--- config.mk ---
export PLATFORM = asap7
export DESIGN_NAME = mux4to1_byte
export DESIGN_NICKNAME = d
export VERILOG_FILES = /design/src/rtl/mux_pkg.sv /design/src/rtl/mux_word_fifo.sv /design/src/rtl/mux4to1_byte.sv
export SDC_FILE = /design/constraint.sdc
export NUM_CORES = 1
export LEC_CHECK = 0
export ABC_AREA = 1
export BUFFER_PORTS_ARGS = -buffer_cell BUFx3_ASAP7_75t_R
export CAP_MARGIN = 30
export CORE_MARGIN = 1.5
export CORE_UTILIZATION = 55
export CORNER = WC
export CTS_CLUSTER_DIAMETER = 50
export DETAILED_ROUTE_END_ITERATION = 12
export GPL_TIMING_DRIVEN = 0
export PLACE_DENSITY = 0.84
export SLEW_MARGIN = 20
export SYNTH_ARGS = -nofsm -noshare
export SYNTH_HDL_FRONTEND = slang
export SYNTH_HIERARCHICAL = 1
export SYNTH_MINIMUM_KEEP_SIZE = 0
export SYNTH_SLANG_ARGS = --single-unit
--- constraint.sdc ---
# times in ps, capacitances in fF
create_clock -name clk -period 500 [get_ports clk]
set_input_delay 75 -clock clk [delete_from_list [all_inputs] [get_ports clk]]
set_output_delay 75 -clock clk [all_outputs]
set_load 1 [all_outputs]
--- src/rtl/mux_pkg.sv ---
// Shared constants and occupancy encoding for the lane-to-byte merger.
// Optional feature macro: LANE_VALID_CHECK_EN (sticky lane-valid mismatch flag).
package mux_pkg;

    localparam int LANES     = 4;
    localparam int IDX_W     = 2;
    localparam int BUF_DEPTH = 2;

    localparam logic [LANES-1:0] ALL_VALID = 4'b1111;

    typedef enum logic [1:0] {
        EMPTY = 2'd0,
        ONE   = 2'd1,
        FULL  = 2'd2
    } occ_t;

endpackage

--- src/rtl/mux_word_fifo.sv ---
// Two-entry word buffer holding complete 4-lane words.
// Occupancy is tracked as an EMPTY/ONE/FULL state machine.
module mux_word_fifo
    import mux_pkg::*;
#(
    parameter int DATA_W = 8
) (
    input  logic                    clk,
    input  logic                    reset,
    input  logic                    push,
    input  logic [LANES*DATA_W-1:0] wdata,
    input  logic                    pop,
    output logic [LANES*DATA_W-1:0] rdata,
    output logic [1:0]              count,
    output logic                    full,
    output logic                    empty
);

    localparam int WORD_W = LANES * DATA_W;

    occ_t        state;
    occ_t        state_nx;
    logic        wr_ptr;
    logic        rd_ptr;
    logic        do_push;
    logic        do_pop;
    logic [WORD_W-1:0] mem [BUF_DEPTH];

    assign do_push = push && (state != FULL);
    assign do_pop  = pop && (state != EMPTY);

    // Occupancy state register.
    always_ff @(posedge clk or negedge reset) begin
        if (!reset) begin
            state <= EMPTY;
        end else begin
            state <= state_nx;
        end
    end

    // Next occupancy from push / word-pop.
    always_comb begin
        state_nx = state;
        unique case (state)
            EMPTY: if (do_push) state_nx = ONE;
            ONE: begin
                if (do_push && !do_pop) state_nx = FULL;
                else if (do_pop && !do_push) state_nx = EMPTY;
            end
            FULL: if (do_pop) state_nx = ONE;
            default: state_nx = EMPTY;
        endcase
    end

    // Occupancy-derived status outputs.
    always_comb begin
        count = state;
        full  = (state == FULL);
        empty = (state == EMPTY);
    end

    // Storage and pointers; both pointers may advance in one edge.
    always_ff @(posedge clk or negedge reset) begin
        if (!reset) begin
            wr_ptr <= 1'b0;
            rd_ptr <= 1'b0;
            mem[0] <= '0;
            mem[1] <= '0;
        end else begin
            if (do_push) begin
                mem[wr_ptr] <= wdata;
                wr_ptr      <= ~wr_ptr;
            end
            if (do_pop) begin
                rd_ptr <= ~rd_ptr;
            end
        end
    end

    assign rdata = mem[rd_ptr];

endmodule

--- src/rtl/mux4to1_byte.sv ---
// Merges a 4-lane word into a byte stream, lane 0 first.
// Optional feature macro: LANE_VALID_CHECK_EN (sticky lane_err on partial valid).
module mux4to1_byte
    import mux_pkg::*;
#(
    parameter int DATA_W = 8
) (
    input  logic              clk,
    input  logic              reset,
    input  logic [DATA_W-1:0] lane0_in,
    input  logic [DATA_W-1:0] lane1_in,
    input  logic [DATA_W-1:0] lane2_in,
    input  logic [DATA_W-1:0] lane3_in,
    input  logic [LANES-1:0]  valid_in,
    output logic              ready_out,
    output logic [DATA_W-1:0] data_out,
    output logic              valid_out,
    input  logic              ready_in,
    output logic              lane_err
);

    logic [LANES*DATA_W-1:0] head;
    logic [1:0]              count;
    logic                    full;
    logic                    empty;
    logic [IDX_W-1:0]        idx;
    logic                    all_v;
    logic                    push;
    logic                    byte_pop;
    logic                    word_pop;

    assign all_v     = (valid_in == ALL_VALID);
    assign ready_out = ~full;
    assign valid_out = (count != 2'd0);
    assign push      = all_v && ready_out;
    assign byte_pop  = valid_out && ready_in;
    assign word_pop  = byte_pop && (idx == 2'd3);

    mux_word_fifo #(
        .DATA_W (DATA_W)
    ) u_fifo (
        .clk   (clk),
        .reset (reset),
        .push  (push),
        .wdata ({lane3_in, lane2_in, lane1_in, lane0_in}),
        .pop   (word_pop),
        .rdata (head),
        .count (count),
        .full  (full),
        .empty (empty)
    );

    // Byte index within the head word; wraps after lane 3.
    always_ff @(posedge clk or negedge reset) begin
        if (!reset) begin
            idx <= '0;
        end else if (byte_pop) begin
            idx <= idx + 2'd1;
        end
    end

    // Select the current lane of the head word, zero when empty.
    always_comb begin
        data_out = '0;
        if (!empty) begin
            unique case (idx)
                2'd0: data_out = head[0*DATA_W +: DATA_W];
                2'd1: data_out = head[1*DATA_W +: DATA_W];
                2'd2: data_out = head[2*DATA_W +: DATA_W];
                2'd3: data_out = head[3*DATA_W +: DATA_W];
                default: data_out = '0;
            endcase
        end
    end

`ifdef LANE_VALID_CHECK_EN
    // Sticky flag for any edge seeing a partially valid word.
    always_ff @(posedge clk or negedge reset) begin
        if (!reset) begin
            lane_err <= 1'b0;
        end else if ((valid_in != '0) && !all_v) begin
            lane_err <= 1'b1;
        end
    end
`else
    assign lane_err = 1'b0;
`endif

endmodule

==> Implementation_results.wiki <==
{| class="wikitable"
! Metric !! Value
|-
| Outcome || finished, violations left
|-
| Violations in the final reports || setup timing
|-
| Critical path startpoint category || flop
|-
| Initial DRC count || 66
|-
| First-pass GRT wire length || 2086 um
|-
| Netlist area before placement || 64.97 um^2
|-
| TritonRoute pass-1 iters || 3
|-
| Library cell used as clock root buffer || BUFx4
|-
| Switching power as a share of total power || 0.4411
|-
| Sum of internal, switching and leakage power || 790.7 uW
|-
| Maximum single-stage delay on the critical path || 104 ps
|-
| Most common flop cell mapped by yosys || DFFASRHQNx1
|-
| Max Fclk || 1945 MHz
|-
| Final critical path time including I/O delays and setup || 514.2 ps
|-
| Synth area leaders || DFFASRHQNx1 (41%), OAI21x1 (26%), INVx1 (8.3%), NOR2x1 (5.4%), AO21x1 (4.4%)
|-
| Remaining DRCs || 0
|-
| Cts bufs inserted || 9
|-
| Sequential-to-total area share from yosys stat || 0.4084
|-
| Number of synthesized register bits || 70
|-
| Post-synthesis to final-layout area growth || 19.75%
|-
| Post-DR vias/cell || 6.383
|-
| Initial Utilization || 0.5684
|-
| Slew Limit Fails || 0
|-
| Final setup violation count || 8
|-
| Unrepaired setup endpoints after global routing || yes
|-
| Final non-filler cell area || 77.80 um^2
|-
| Setup slack of the critical path after layout || -14.18 ps
|-
| YS warnings || 33
|-
| Boundary pin count || 50
|-
| Die width || 13.87 um
|-
| Cell-internal power || 441.2 uW
|-
| Number of nets still failing antenna checks after routing || 0
|-
| Portion of total power attributed to sequential cells || 0.303
|-
| Cell family with the largest share of critical-path delay || buffers and inverters
|-
| Largest area contributor in the synthesized netlist || DFFASRHQNx1
|-
| Global-route congestion overflow total || 0
|-
| Number of max-cap violations || 0
|-
| Syn Inst Count || 500
|-
| Critical path class || flop to output port
|-
| Vias in the first global route || 4326
|-
| Placer's final routability congestion estimate || 0.5427
|-
| Estimated wirelength of the detail-placed design || 936.1 um
|-
| Relative contribution of combinational cells to total power || 0.585
|-
| Die Outline Area || 192.3 um^2
|-
| Core Region || 114.3 um^2
|-
| Post-synth top cells || OAI21x1 (147), INVx1 (123), DFFASRHQNx1 (70)
|-
| Number of H-tree levels || 3
|-
| Post-Route Hold Slack || 9.014 ps
|-
| Post-synthesis cell type count || 26
|-
| Layout Skew || 6.046 ps
|-
| Share of synthesized registers carrying an async set or reset || 1.000
|-
| Pin count of the biggest net entering global routing || 71
|-
| LEAKAGE || 748.1 nW
|-
| Worst reg-to-reg setup slack || 25 ps
|-
| Final Hold Fails || 0
|-
| Dpl cell area || 74.43 um^2
|-
| Nature of the critical path endpoint || output port
|-
| Period Utilization, post-route || 1.028
|-
| Power density relative to cell area || 10160 mW/mm^2
|-
| Post-detailed-routing wire length || 1260 um
|-
| Number of clock sinks || 70
|-
| Highest net fanout along the worst path || 10
|-
| NetSw || 348.8 uW
|-
| Area share of the largest cell type after synthesis || 0.4084
|-
| Peak ir drop on the vdd network || 6.181 mV
|-
| N_diodes || 0
|-
| Count of vias placed by the detailed router || 4564
|-
| Part of the power in the clock network || 0.113
|-
| Deepest clock path buffer count || 2
|-
| Routed WL per cell || 1.762 um
|-
| Core occupancy in the finished layout || 0.6807
|-
| Ordered cell list for the critical path || BUFx6f -> BUFx12f -> NOR2x2 -> AO21x1 -> INVx1 -> OR3x1 -> AOI21x1 -> BUFx3
|-
| # nets final || 673
|-
| Clk Latency, worst-skew pair || 89 ps
|-
| Critical path arrival || 439 ps
|-
| Die Y || 13.87 um
|-
| Clock-pin slew of the registers on the worst-case setup and hold paths || 32 ps
|-
| Worst-Margin Slew || 101.6 ps
|-
| Mean instance size in the synthesized netlist || 0.1299 um^2
|-
| CP bufs+invs || 4
|-
| Worst Path Required || 425 ps
|-
| Tightest slew margin relative to the limit || 0.6823
|-
| Cell with the biggest individual delay on the critical path || DFFASRHQNx1
|-
| Fraction of layout instances using a drive strength above 1 || 0.1931
|-
| Type of the most critical hold path || input pin to asynchronous set/reset pin
|-
| Most numerous cell in the Yosys netlist || OAI21x1
|-
| Number of placement rows || 39
|-
| Clock tree from TritonCTS || done
|-
| Combined global-route utilization of all metal layers || 0.08204
|-
| Port-buffer cells || 48
|}
## registers in the layout, indices dropped and copies added, names as in the netlist
signal	count
idx	2
u_fifo/count	2
u_fifo/mem	64
u_fifo/rd_ptr	1
u_fifo/wr_ptr	1
## cell type report
cell class	instances	area (um^2)
Fill cell	585	36.49
Multi-Input combinational cell	265	28.91
Sequential cell	70	26.54
Inverter	128	5.730
Timing Repair Buffer	55	5.263
Buffer	34	4.330
Tie cell	71	3.106
Tap cell	78	2.274
Clock buffer	14	1.648
## cell families (layout without fill, tap and decap cells)
| logic type | count (synthesis) | count (layout) | share of synthesized area |
|---|---|---|---|
| buf+inv | 162 | 231 | 0.1463 |
| flops | 70 | 70 | 0.4084 |
| compound gates | 195 | 195 | 0.3346 |
| other cells | 3 | 71 | 0.002020 |
| xor+xnor | 3 | 3 | 0.007406 |
| simple gates | 67 | 67 | 0.1012 |
## power by group through the flow
stage	clock network (mW)	logic, mW	registers (mW)
after floorplan	0	0.372	0.237
after global placement	0	0.437	0.241
after detailed placement	0	0.443	0.242
after CTS	0.0896	0.460	0.239
after global routing	0.0942	0.485	0.243
final	0.0890	0.462	0.239
## per-stage QoR
step           TNS [ps]  cells  setup slack (ps)
6_report         -74.40    715            -14.18
5_1_grt          -205.3    715            -31.94
4_1_cts          -73.12    712            -13.77
3_5_place_dp          0    694             12.13
3_3_place_gp          0    694             14.51
2_1_floorplan         0    568             62.10
## per-layer routing
metal  global-route usage  up-vias  wire [um]
M1                      -     1744          -
M2                 0.1875     2519        449
M3                 0.1679      265        653
M4                0.01687       36        116
M5                0.02837        0         40
M6                      0        0          0
M7                      0        -          0
## worst register-to-register path: stages, from the launching register on
cell,delay (ps)
DFFASRHQNx1,97
BUFx6f,40
INVx4,20
NOR2x1,17
INVx1,19
AND3x1,64
OAI21x1,45
INVx2,34
NAND2x2,31
BUFx4f,50
OAI21x1,24
## what timing repair did
| item | 4_1_cts | 5_1_grt |
|---|---|---|
| endpoints found under the hold margin | 0 | 9 |
| endpoints found under the setup margin | 8 | 8 |
| setup buffers | 4 | 0 |
| hold buffers | 0 | 1 |
| resized for setup | 19 | 2 |
## layout by cell type (no fill, tap or decap), drive strengths merged, types with 3 or more instances in the layout
master       n
INV        128
OR3          8
NOR3         4
NAND2       10
OAI21      147
AO21        33
OA21         3
DFFASRHQN   70
TIEHI       70
BUF        103
AOI21       12
NOR2        41
AND3         3
## worst paths after layout
kind | startpoint | to | cells after the start
hold reg to reg | u_fifo/mem[55]$_DFFE_PN0P_ | u_fifo/mem[55]$_DFFE_PN0P_ | 3
setup reg to reg | u_fifo/count[0]$_DFFE_PN0P_ | u_fifo/mem[35]$_DFFE_PN0P_ | 10
hold / removal | reset | u_fifo/mem[50]$_DFFE_PN0P_ | 2
setup / recovery | u_fifo/rd_ptr$_DFFE_PN0P_ | data_out[3] | 8
max in group asynchronous | reset | u_fifo/count[0]$_DFFE_PN0P_ | 3
min in group clk | lane3_in[2] | u_fifo/mem[26]$_DFFE_PN0P_ | 3
Note: power is estimated with default switching activity, not from simulation.
